`src/rtl/spi_bus_arbiter.sv`:
```
// Round-robin arbiter that shares one byte-level SPI engine between NUM_REQ requesters.
// It latches command/length, forwards read bytes, enforces a CS gap and aborts hung transfers.
module spi_bus_arbiter #(
    parameter int NUM_REQ = 2,
    parameter int TIMEOUT = 65535,
    parameter int MIN_GAP = 4
) (
    input  logic                    clk,
    input  logic                    reset_n,
    input  logic [NUM_REQ-1:0]      req,
    input  logic [8*NUM_REQ-1:0]    req_cmd,
    input  logic [16*NUM_REQ-1:0]   req_len,
    output logic [NUM_REQ-1:0]      gnt,
    output logic [NUM_REQ-1:0]      rd_valid,
    output logic [7:0]              rd_data,
    output logic [NUM_REQ-1:0]      req_done,
    output logic                    req_err,
    output logic                    eng_start,
    output logic [7:0]              eng_command,
    output logic [15:0]             eng_read_byte_count,
    output logic                    eng_abort,
    input  logic                    eng_done,
    input  logic                    eng_rd_valid,
    input  logic [7:0]              eng_rd_data
);

    localparam int IDX_W = (NUM_REQ > 1) ? $clog2(NUM_REQ) : 1;
    localparam int WD_W  = (TIMEOUT > 1) ? $clog2(TIMEOUT) : 1;
    localparam int GAP_W = (MIN_GAP > 1) ? $clog2(MIN_GAP) : 1;

    localparam logic [2:0] S_IDLE     = 3'd0;
    localparam logic [2:0] S_START    = 3'd1;
    localparam logic [2:0] S_BUSY     = 3'd2;
    localparam logic [2:0] S_ABORT    = 3'd3;
    localparam logic [2:0] S_COMPLETE = 3'd4;
    localparam logic [2:0] S_GAP      = 3'd5;

    logic [2:0]       state;
    logic [IDX_W-1:0] last_grant;
    logic [IDX_W-1:0] cur_idx;
    logic [IDX_W-1:0] pick;
    logic             pick_hit;
    logic [WD_W-1:0]  wd_cnt;
    logic [15:0]      byte_cnt;
    logic [15:0]      byte_cnt_next;
    logic [GAP_W-1:0] gap_cnt;
    logic             err;

    // Round-robin search: first set request after last_grant, wrapping around.
    always_comb begin
        pick     = last_grant;
        pick_hit = 1'b0;
        for (int k = 1; k <= NUM_REQ; k++) begin
            logic [IDX_W-1:0] cand;
            cand = IDX_W'((int'(last_grant) + k) % NUM_REQ);
            if (!pick_hit && req[cand]) begin
                pick     = cand;
                pick_hit = 1'b1;
            end
        end
    end

    // A byte arriving together with eng_done still counts toward the length check.
    assign byte_cnt_next = (eng_rd_valid && byte_cnt != 16'hFFFF) ? byte_cnt + 16'd1 : byte_cnt;

    always_ff @(posedge clk) begin
        if (!reset_n) begin
            state               <= S_IDLE;
            last_grant          <= IDX_W'(NUM_REQ - 1);
            cur_idx             <= '0;
            gnt                 <= '0;
            rd_valid            <= '0;
            rd_data             <= '0;
            eng_command         <= '0;
            eng_read_byte_count <= '0;
            wd_cnt              <= '0;
            byte_cnt            <= '0;
            gap_cnt             <= '0;
            err                 <= 1'b0;
        end else begin
            rd_valid <= '0;
            case (state)
                S_IDLE: begin
                    if (pick_hit) begin
                        gnt                 <= NUM_REQ'(1) << pick;
                        cur_idx             <= pick;
                        eng_command         <= req_cmd[{pick, 3'b000} +: 8];
                        eng_read_byte_count <= req_len[{pick, 4'b0000} +: 16];
                        byte_cnt            <= '0;
                        wd_cnt              <= '0;
                        err                 <= 1'b0;
                        state               <= S_START;
                    end
                end
                S_START: begin
                    state <= S_BUSY;
                end
                S_BUSY: begin
                    wd_cnt   <= wd_cnt + WD_W'(1);
                    byte_cnt <= byte_cnt_next;
                    if (eng_rd_valid) begin
                        rd_valid <= gnt;
                        rd_data  <= eng_rd_data;
                    end
                    // Completion takes priority over a timeout landing in the same cycle.
                    if (eng_done) begin
                        err   <= (byte_cnt_next != eng_read_byte_count);
                        state <= S_COMPLETE;
                    end else if (wd_cnt == WD_W'(TIMEOUT - 1)) begin
                        state <= S_ABORT;
                    end
                end
                S_ABORT: begin
                    err   <= 1'b1;
                    state <= S_COMPLETE;
                end
                S_COMPLETE: begin
                    last_grant <= cur_idx;
                    gnt        <= '0;
                    gap_cnt    <= '0;
                    state      <= (MIN_GAP == 0) ? S_IDLE : S_GAP;
                end
                S_GAP: begin
                    if (gap_cnt == GAP_W'(MIN_GAP - 1)) begin
                        state <= S_IDLE;
                    end else begin
                        gap_cnt <= gap_cnt + GAP_W'(1);
                    end
                end
                default: begin
                    state <= S_IDLE;
                end
            endcase
        end
    end

    assign eng_start = (state == S_START);
    assign eng_abort = (state == S_ABORT);
    assign req_done  = (state == S_COMPLETE) ? gnt : '0;
    assign req_err   = (state == S_COMPLETE) && err;

endmodule

```
`config.mk`:
```
export PLATFORM = asap7
export DESIGN_NAME = spi_bus_arbiter
export DESIGN_NICKNAME = d
export VERILOG_FILES = /design/src/rtl/spi_bus_arbiter.sv
export SDC_FILE = /design/constraint.sdc
export NUM_CORES = 1
export LEC_CHECK = 0
export BUFFER_PORTS_ARGS = -buffer_cell BUFx4_ASAP7_75t_R
export CAP_MARGIN = 20
export CORE_ASPECT_RATIO = 0.6
export CORE_MARGIN = 1
export CORE_UTILIZATION = 55
export CORNER = BC
export CTS_BUF_LIST = BUFx2_ASAP7_75t_R BUFx4_ASAP7_75t_R BUFx8_ASAP7_75t_R
export DETAILED_ROUTE_END_ITERATION = 10
export PLACE_DENSITY = 0.81
export RECOVER_POWER = 25
export REMOVE_ABC_BUFFERS = 1
export SKIP_LAST_GASP = 1
export SLEW_MARGIN = 40
export SYNTH_ARGS = -nofsm -noshare
export SYNTH_HDL_FRONTEND = slang
export SYNTH_SLANG_ARGS = --single-unit
```
`constraint.sdc`:
```
# times in ps, capacitances in fF
create_clock -name clk -period 620 [get_ports clk]
set_input_delay 31 -clock clk [delete_from_list [all_inputs] [get_ports clk]]
set_output_delay 31 -clock clk [all_outputs]
set_load 5 [all_outputs]
```
==> impl_metrics.ini, run 1 <==
[status]
outcome = finished clean

[worst_hold_path]
hold_path_class = in2reg

[setup_path]
rr_worst_depth = 7
rrSetupSlack_ps = 325
endpoint = byte_cnt[7]
path_max_fanout = 36
worstReg2RegEnd = byte_cnt[7]
crit_arrival_ps = 336
cp-startpoint = state[2]
end_kind = flop
r2r-start = state[2]
worstPathRequired_ps = 660
start_kind = flop
crit_type = reg2reg

[floorplan]
ioPinCount = 103
dieArea_sq_um = 170
core_sq_um = 118
die_x_microns = 16.2
std_cell_rows = 31
die_h_microns = 10.5
initial_core_util_pct = 56.2

[sta]
min_period_ps = 295
finalHoldViolations = 0
worstMarginPinSlew_ps = 167
rsz0062_at_grt = no
skew_ps = 3.03
final-setup-viol-count = 0
maxSlewViolCount = 0
fmax_mhz = 3390
slew_headroom_pct = 47.8
setup-tns-final_ps = 0
min_period_over_period_pct = 47.6
fin_ws_ps = 325

[grt]
grt_use_total_pct = 10.5
grt_pass1_wl_mm = 2.33
grt_pass1_vias = 4858
grt_max_degree = 63
grt_overflow = 0

[clocking]
cts-buffers-inserted = 9
clock_latency_ps = 48
h-tree-depth = 3
hold_buffers = 0
cts_setup_buffers = 0
cts_resized = 0
cts.clk_slew.worst_paths_ps = 19
clockRootBuffer = BUFx4
cts_tree = done
clk_path_buf_depth = 2
clock_sinks = 76

[yosys]
synthCells = 558
syn_area_sq_um = 66.6
ys_warn_count = 1
synth.avg_cell_area_sq_um = 0.119
ys_types = 36
synth-seq-area-share_pct = 33.3
synth_ff_type = DFFHQNx1
synth-seq-cells = 76
synth_async_sr_flop_share_pct = 0

[route]
drtIter0Drc = 171
wl_per_cell_microns = 2.05
ant_nets = 0
first_pass_iters = 4
vias = 5236
wirelength_mm = 1.45
drc = 0
vias_per_cell = 7.43

[finish]
mostFrequentLayoutCells = BUFx4 (110), DFFHQNx1 (76), INVx1 (72), AO21x1 (72), AND2x2 (50)
multi_input_comb_area_sq_um = 38.3
diodes = 0
fin_cells = 705
area_delta_synth_final_pct = 16.7
layout_commonest_cell = BUFx4
n_fill_cell = 634
drive_above_1_share_pct = 43.7
seqCellArea_sq_um = 22.2
final_nets = 700

[place]
gp_congestion = 0.567
port_buffers = 102
place_ws_ps = 324
placed_cells = 687
dp_hpwl_mm = 1.06

[power_and_ir_drop]
powerDensity_nw_per_um2 = 6840
p_leak_nw = 51.2
irDropWorstVdd_v = 0.00193

[job]
cap_violations = 0
## stage by stage
| step | cell area (sq um) | total power [W] | hold WS [ps] | utilization, % |
|---|---|---|---|---|
| after floorplan | 63.7 | 0.000367 | 30.5 | - |
| after global placement | 76.0 | 0.000422 | 37.9 | 64.1 |
| after detailed placement | 76.0 | 0.000424 | 38.1 | 64.1 |
| after CTS | 77.4 | 0.000531 | 6.78 | 65.4 |
| after global routing | 77.7 | 0.000546 | 5.01 | 65.6 |
| final | 77.7 | 0.000531 | 7.24 | 65.6 |
## Yosys cell counts (2+ instances only)
master	n	area share [%]
AND2x2	50	6.6
AND3x1	19	2.5
AND4x1	5	0.77
AND5x1	4	0.70
AO21x1	72	9.5
AO221x1	4	0.88
AO32x1	7	1.2
AOI211x1	2	0.53
AOI21x1	11	1.9
BUFx2	31	3.4
BUFx4f	2	0.35
BUFx6f	3	0.66
DFFHQNx1	76	33
INVx1	71	4.7
NAND2x1	18	2.4
NOR2x1	18	2.4
NOR3x1	5	1.2
OA211x2	43	7.5
OA21x2	31	4.8
OA31x2	2	0.66
OAI21x1	5	0.88
OAI22x1	2	0.44
OR2x2	11	1.4
OR3x1	24	3.2
OR3x2	2	0.31
OR3x4	2	0.39
OR4x1	11	1.7
OR5x1	4	0.70
XNOR2x1	2	0.53
XNOR2x2	11	2.6
XOR2x2	5	1.2
## area by class of cell
| cell class | count | share of cell area [%] |
|---|---|---|
| Clock buffer | 10 | 1.28 |
| Sequential cell | 76 | 28.5 |
| Tap cell | 62 | 2.33 |
| Timing Repair Buffer | 105 | 13.9 |
| Clock inverter | 6 | 0.619 |
| Inverter | 72 | 4.05 |
| Multi-Input combinational cell | 374 | 49.3 |
## power breakdown
group | internal (W) | total (W) | switching, W
Combinational | 0.000102 | 0.000197 | 0.0000946
Sequential | 0.000209 | 0.000221 | 0.0000117
Clock | 0.0000424 | 0.000113 | 0.0000710
Total | 0.000354 | 0.000531 | 0.000177
## metal layers
metal	vias to the layer above	global-route usage [%]	wire [microns]
M2	2713	25.9	602
M3	381	17.7	592
M1	2093	-	-
M5	0	2.48	45
M6	0	0	0
M4	49	5.42	205
M7	-	0	0
## flip-flops by register name (all words and copies together), names as in the netlist, 2 cells and up
name and cells:
rd_valid 2, gap_cnt 2, wd_cnt 16, byte_cnt 16, eng_read_byte_count 16, eng_command 8
state 3, rd_data 8, gnt 2
## kinds of logic (layout without fill, tap and decap cells)
group / after synthesis / count (layout) / share of synthesized area (%)
XOR/XNOR: 18 / 18 / 4.38
flip-flops: 76 / 76 / 33.3
AO/OA/AOI/OAI: 181 / 181 / 28.7
AND/OR/NAND/NOR: 175 / 175 / 24.5
buffers and inverters: 108 / 193 / 9.15
## critical path: stages, from the launching register on
cell	delay [ps]
DFFHQNx1	58
AND3x1	71
NAND2x1	33
BUFx3	40
AND2x2	28
AO21x1	13
AO32x1	17
AND2x2	15
## worst min-delay path by stage
| stage | from | endpoint | slack [ps] | depth (start not counted) |
|---|---|---|---|---|
| CTS | eng_rd_data[5] | rd_data[5] | 7 | 2 |
| finish | eng_rd_data[5] | rd_data[5] | 7 | 2 |
| global route | eng_rd_data[5] | rd_data[5] | 5 | 2 |
| global placement | cur_idx | cur_idx | 38 | 1 |
| floorplan | reset_n | wd_cnt[10] | 30 | 1 |
| detailed placement | cur_idx | cur_idx | 38 | 1 |
(Power assumes the default switching activity.)
==> run 2: changes to the inputs <==
Clock period 620 ps to 305 ps, I/O delays scaled along.
==> run 2 against run 1 <==
Clock-buffer cell count is the same; register-to-register slack got worse by 290 ps; largest power group unchanged; worst hold slack got worse by 3.6 ps; clock power grew 110%; critical endpoint is now err; critical path depth is the same; wire length is 4.6% higher; die area unchanged; final cell count up 2.1%; worst setup slack lost 290 ps; sequential power grew 100%; combinational power is 110% higher; first-iteration DRC count shrank 27%; highest routed layer unchanged; largest cell class unchanged.
==> impl_metrics.ini, run 2 (same netlist as run 1, synthesis figures left out) <==
[sta]
hold-worst-slack_ps = 3.68
rsz0062_at_grt = no
fin_ws_ps = 33.6
final-setup-viol-count = 0
slew_headroom_pct = 57.4
worstMarginPinSlew_ps = 136
fmax_mhz = 3680
maxSlewViolCount = 0
finalHoldViolations = 0
skew_ps = 3.08
min_period_over_period_pct = 89.0
setup-tns-final_ps = 0
min_period_ps = 271

[floorplan]
std_cell_rows = 31
initial_core_util_pct = 56.2
core_sq_um = 118
dieArea_sq_um = 170
die_x_microns = 16.2
die_h_microns = 10.5
ioPinCount = 103

[route]
first_pass_iters = 4
wirelength_mm = 1.51
drc = 0
vias_per_cell = 7.52
ant_nets = 0
wl_per_cell_microns = 2.10
vias = 5416
m3_length_microns = 656
dr_wl_m4_microns = 214
drtIter0Drc = 124
drt-m2-wl_microns = 605

[grt]
grt_overflow = 0
grt_max_degree = 63
grt_pass1_wl_mm = 2.41
grt_use_total_pct = 10.8
grt_pass1_vias = 5043

[power_and_ir_drop]
p_leak_nw = 52.2
powerDensity_nw_per_um2 = 13900
irDropWorstVdd_v = 0.00388

[setup_path]
path_max_fanout = 10
crit_type = reg2reg
end_kind = flop
worstPathRequired_ps = 340
crit_arrival_ps = 306
start_kind = flop

[finish]
mostFrequentLayoutCells = BUFx4 (111), DFFHQNx1 (76), INVx1 (72), AO21x1 (72), AND2x2 (50)
layout_commonest_cell = BUFx4
diodes = 0
area_delta_synth_final_pct = 18.4
drive_above_1_share_pct = 45.0
final_nets = 715
fin_cells = 720
reg_top3 = byte_cnt: 16 flops, eng_read_byte_count: 16 flops, wd_cnt: 16 flops

[worst_hold_path]
hold_path_class = in2reg

[clocking]
clockRootBuffer = BUFx4
clk_path_buf_depth = 2
cts.clk_slew.worst_paths_ps = 20
cts_setup_buffers = 0
clock_latency_ps = 48
cts_tree = done
h-tree-depth = 3
clock_sinks = 76
cts-buffers-inserted = 9

[place]
placed_cells = 695
dp_hpwl_mm = 1.12
place_ws_ps = 37.7
gp_congestion = 0.607
port_buffers = 102

[status]
outcome = finished clean

[job]
cap_violations = 0
==> run 2: changes by cell type in the layout (fill, tap and decap cells not counted) <==
cell	before	now
BUFx8	0	1
BUFx2	2	9
BUFx4	110	111
BUFx3	1	9
INVx4	0	1
INVx5	2	1
BUFx6f	2	0
==> run 2: final cells by class <==
class | instances | area (sq um)
Fill cell | 638 | 39.6
Multi-Input combinational cell | 374 | 38.3
Sequential cell | 76 | 22.2
Timing Repair Buffer | 120 | 11.9
Inverter | 72 | 3.15
Tap cell | 62 | 1.81
Clock buffer | 10 | 1.09
Clock inverter | 6 | 0.467
==> run 2: worst paths after layout <==
path	from	end	slack [ps]	cells past startpoint
worst min register to register	cur_idx	cur_idx	38	1
worst max register to register	byte_cnt[2]	err	34	7
worst max-delay path	byte_cnt[2]	err	34	7
worst min-delay path	req_len[23]	eng_read_byte_count[7]	4	3
==> run 2: routing by layer <==
| metal | part of all wire, % | track usage, % |
|---|---|---|
| M2 | 40 | 25.8 |
| M3 | 43 | 19.5 |
| M4 | 14 | 5.65 |
| M5 | 2.4 | 2.04 |
| M6 | 0 | 0 |
| M7 | 0 | 0 |
==> run 2: what timing repair did <==
action	4_1_cts	5_1_grt
hold buffers	9	0
gates resized for setup	0	0
hold endpoints to repair	10	0
endpoints found under the setup margin	0	0
==> run 2: stage by stage <==
stage                     cell area, sq um  util [%]  total power [W]
after CTS                             78.9      66.6          0.00110
after detailed placement              76.7      64.7         0.000867
after floorplan                       63.7         -         0.000746
after global routing                  78.9      66.6          0.00112
final                                 78.9      66.6          0.00109
after global placement                76.7      64.7         0.000863
==> run 2: worst max-delay path, cell delays in order (launching register included) <==
cell	delay (ps)
DFFHQNx1	49
OR4x1	49
OR5x1	55
AO32x1	34
XNOR2x1	15
OA211x2	25
AND5x1	19
AOI211x1	10
==> run 2: where the power goes <==
group	leakage [nW]	internal [W]	total, W	switching, W
logic	38.7	0.000211	0.000408	0.000197
clock network	1.16	0.0000960	0.000238	0.000142
registers	12.4	0.000425	0.000449	0.0000234
total	52.2	0.000732	0.00109	0.000362
==> run 3: changes to the inputs <==
Settings changed: CORE_UTILIZATION 55 to 58, PLACE_DENSITY 0.81 to 0.84.
==> run 3 against run 2 <==
Non-clock buffer count shrank 1; global-route usage grew 0.29 points; wire length shrank 2.1%; maximum frequency grew 0.22%; combinational power is essentially flat; via count shrank 0.66%; total power shrank 0.36%; first-iteration DRC count grew 19%; die area shrank 4.4%.
==> impl_metrics.ini, run 3 (same netlist as run 1, synthesis figures left out) <==
[sta]
setup-tns-final_ps = 0
rsz0062_at_grt = no
finalHoldViolations = 0
skew_ps = 3.03
fmax_mhz = 3690
final-setup-viol-count = 0
maxSlewViolCount = 0
worstMarginPinSlew_ps = 131
slew_headroom_pct = 59.1
hold-worst-slack_ps = 3.39
min_period_over_period_pct = 88.8
min_period_ps = 271

[floorplan]
std_cell_rows = 30
initial_core_util_pct = 59.7
ioPinCount = 103
die_h_microns = 10.3
dieArea_sq_um = 163
core_sq_um = 112
die_x_microns = 15.8

[clocking]
cts_setup_buffers = 0
cts_resized = 0
cts-buffers-inserted = 9
cts_tree = done
cts.clk_slew.worst_paths_ps = 18
clock_sinks = 76
clk_path_buf_depth = 2
h-tree-depth = 3
clockRootBuffer = BUFx4
clock_latency_ps = 48

[route]
drtIter0Drc = 147
drt-m2-wl_microns = 552
vias = 5380
drc = 0
first_pass_iters = 4
wl_per_cell_microns = 2.07
wirelength_mm = 1.48
vias_per_cell = 7.50
ant_nets = 0
m3_length_microns = 649
dr_wl_m4_microns = 250

[finish]
reg_top3 = byte_cnt: 16 flops, eng_read_byte_count: 16 flops, wd_cnt: 16 flops
final_nets = 714
diodes = 0
drive_above_1_share_pct = 44.9
layout_commonest_cell = BUFx4
n_fill_cell = 582
mostFrequentLayoutCells = BUFx4 (111), DFFHQNx1 (76), INVx1 (72), AO21x1 (72), AND2x2 (50)
area_delta_synth_final_pct = 18.2
post-route-util_pct = 70.5
finalInstanceArea_sq_um = 78.7

[power_and_ir_drop]
swShare_pct = 32.5
p_clk_share_pct = 21.5
pwr-share-seq_pct = 41.2
netSwitchingPower_w = 0.000355
p_int_w = 0.000736
powerDensity_nw_per_um2 = 13900
power_w = 0.00109
comb_power_share_pct = 37.3
irDropWorstVdd_v = 0.00335
p_leak_nw = 52.1

[setup_path]
rrSetupSlack_ps = 34
crit_arrival_ps = 305
path_max_fanout = 10
end_kind = flop
crit_type = reg2reg
worstPathRequired_ps = 339
start_kind = flop

[place]
port_buffers = 102
placedInstanceArea_sq_um = 76.5
dp_hpwl_mm = 1.09
gp_congestion = 0.590

[job]
cap_violations = 0

[worst_hold_path]
hold_path_class = in2reg

[grt]
grt_pass1_wl_mm = 2.37
grt_overflow = 0
grt_max_degree = 63
grt_use_total_pct = 11.1
grt_pass1_vias = 5079

[status]
outcome = finished clean
[run 3: cell count changes in the layout (fill, tap and decap cells not counted)]
cell,change
BUFx2,+2
INVx3,-1
BUFx3,-1
INVx5,-1
[run 3: path summary, 6_finish.rpt]
check	start	end	cells after the start
min reg2reg	cur_idx	cur_idx	1
min	req[1]	state[1]	4
max reg2reg	byte_cnt[2]	err	7
max	byte_cnt[2]	err	7
[run 3: layer usage]
metal / part of all wire, % / vias to the layer above / track usage [%]
M1: - / 2121 / -
M2: 37 / 2774 / 26.0
M3: 44 / 430 / 20.2
M4: 17 / 55 / 6.52
M5: 1.9 / 0 / 1.89
M6: 0 / 0 / 0
M7: 0 / - / 0
[run 3: cell type report]
cell class	instances	area [sq um]	area share (%)
Multi-Input combinational cell	374	38.3	48.7
Sequential cell	76	22.2	28.2
Timing Repair Buffer	119	11.8	15.0
Inverter	72	3.15	4.00
Tap cell	60	1.75	2.22
Clock buffer	12	1.24	1.57
Clock inverter	4	0.292	0.371
[run 3: repair_timing]
item | in CTS | in global routing
hold buffers | 9 | 0
hold endpoints to repair | 10 | 0
endpoints found under the setup margin | 0 | 0
[run 3: stage by stage]
step / std cells / setup WS, ps
floorplan: 522 / -20.4
global placement: 692 / 40.0
detailed placement: 692 / 35.9
CTS: 717 / 37.1
global route: 717 / 28.3
finish: 717 / 34.2
[run 3: power by group through the flow]
stage | registers [W] | clock network (W) | logic (W)
2_1_floorplan | 0.000460 | 0 | 0.000286
3_3_place_gp | 0.000463 | 0 | 0.000400
3_5_place_dp | 0.000464 | 0 | 0.000403
4_1_cts | 0.000450 | 0.000235 | 0.000407
5_1_grt | 0.000450 | 0.000248 | 0.000421
6_report | 0.000449 | 0.000234 | 0.000407
[run 3: worst max-delay path, stage by stage, from the launching register on]
cell	delay (ps)
DFFHQNx1	48
OR4x1	49
OR5x1	55
AO32x1	34
XNOR2x1	15
OA211x2	25
AND5x1	19
AOI211x1	10
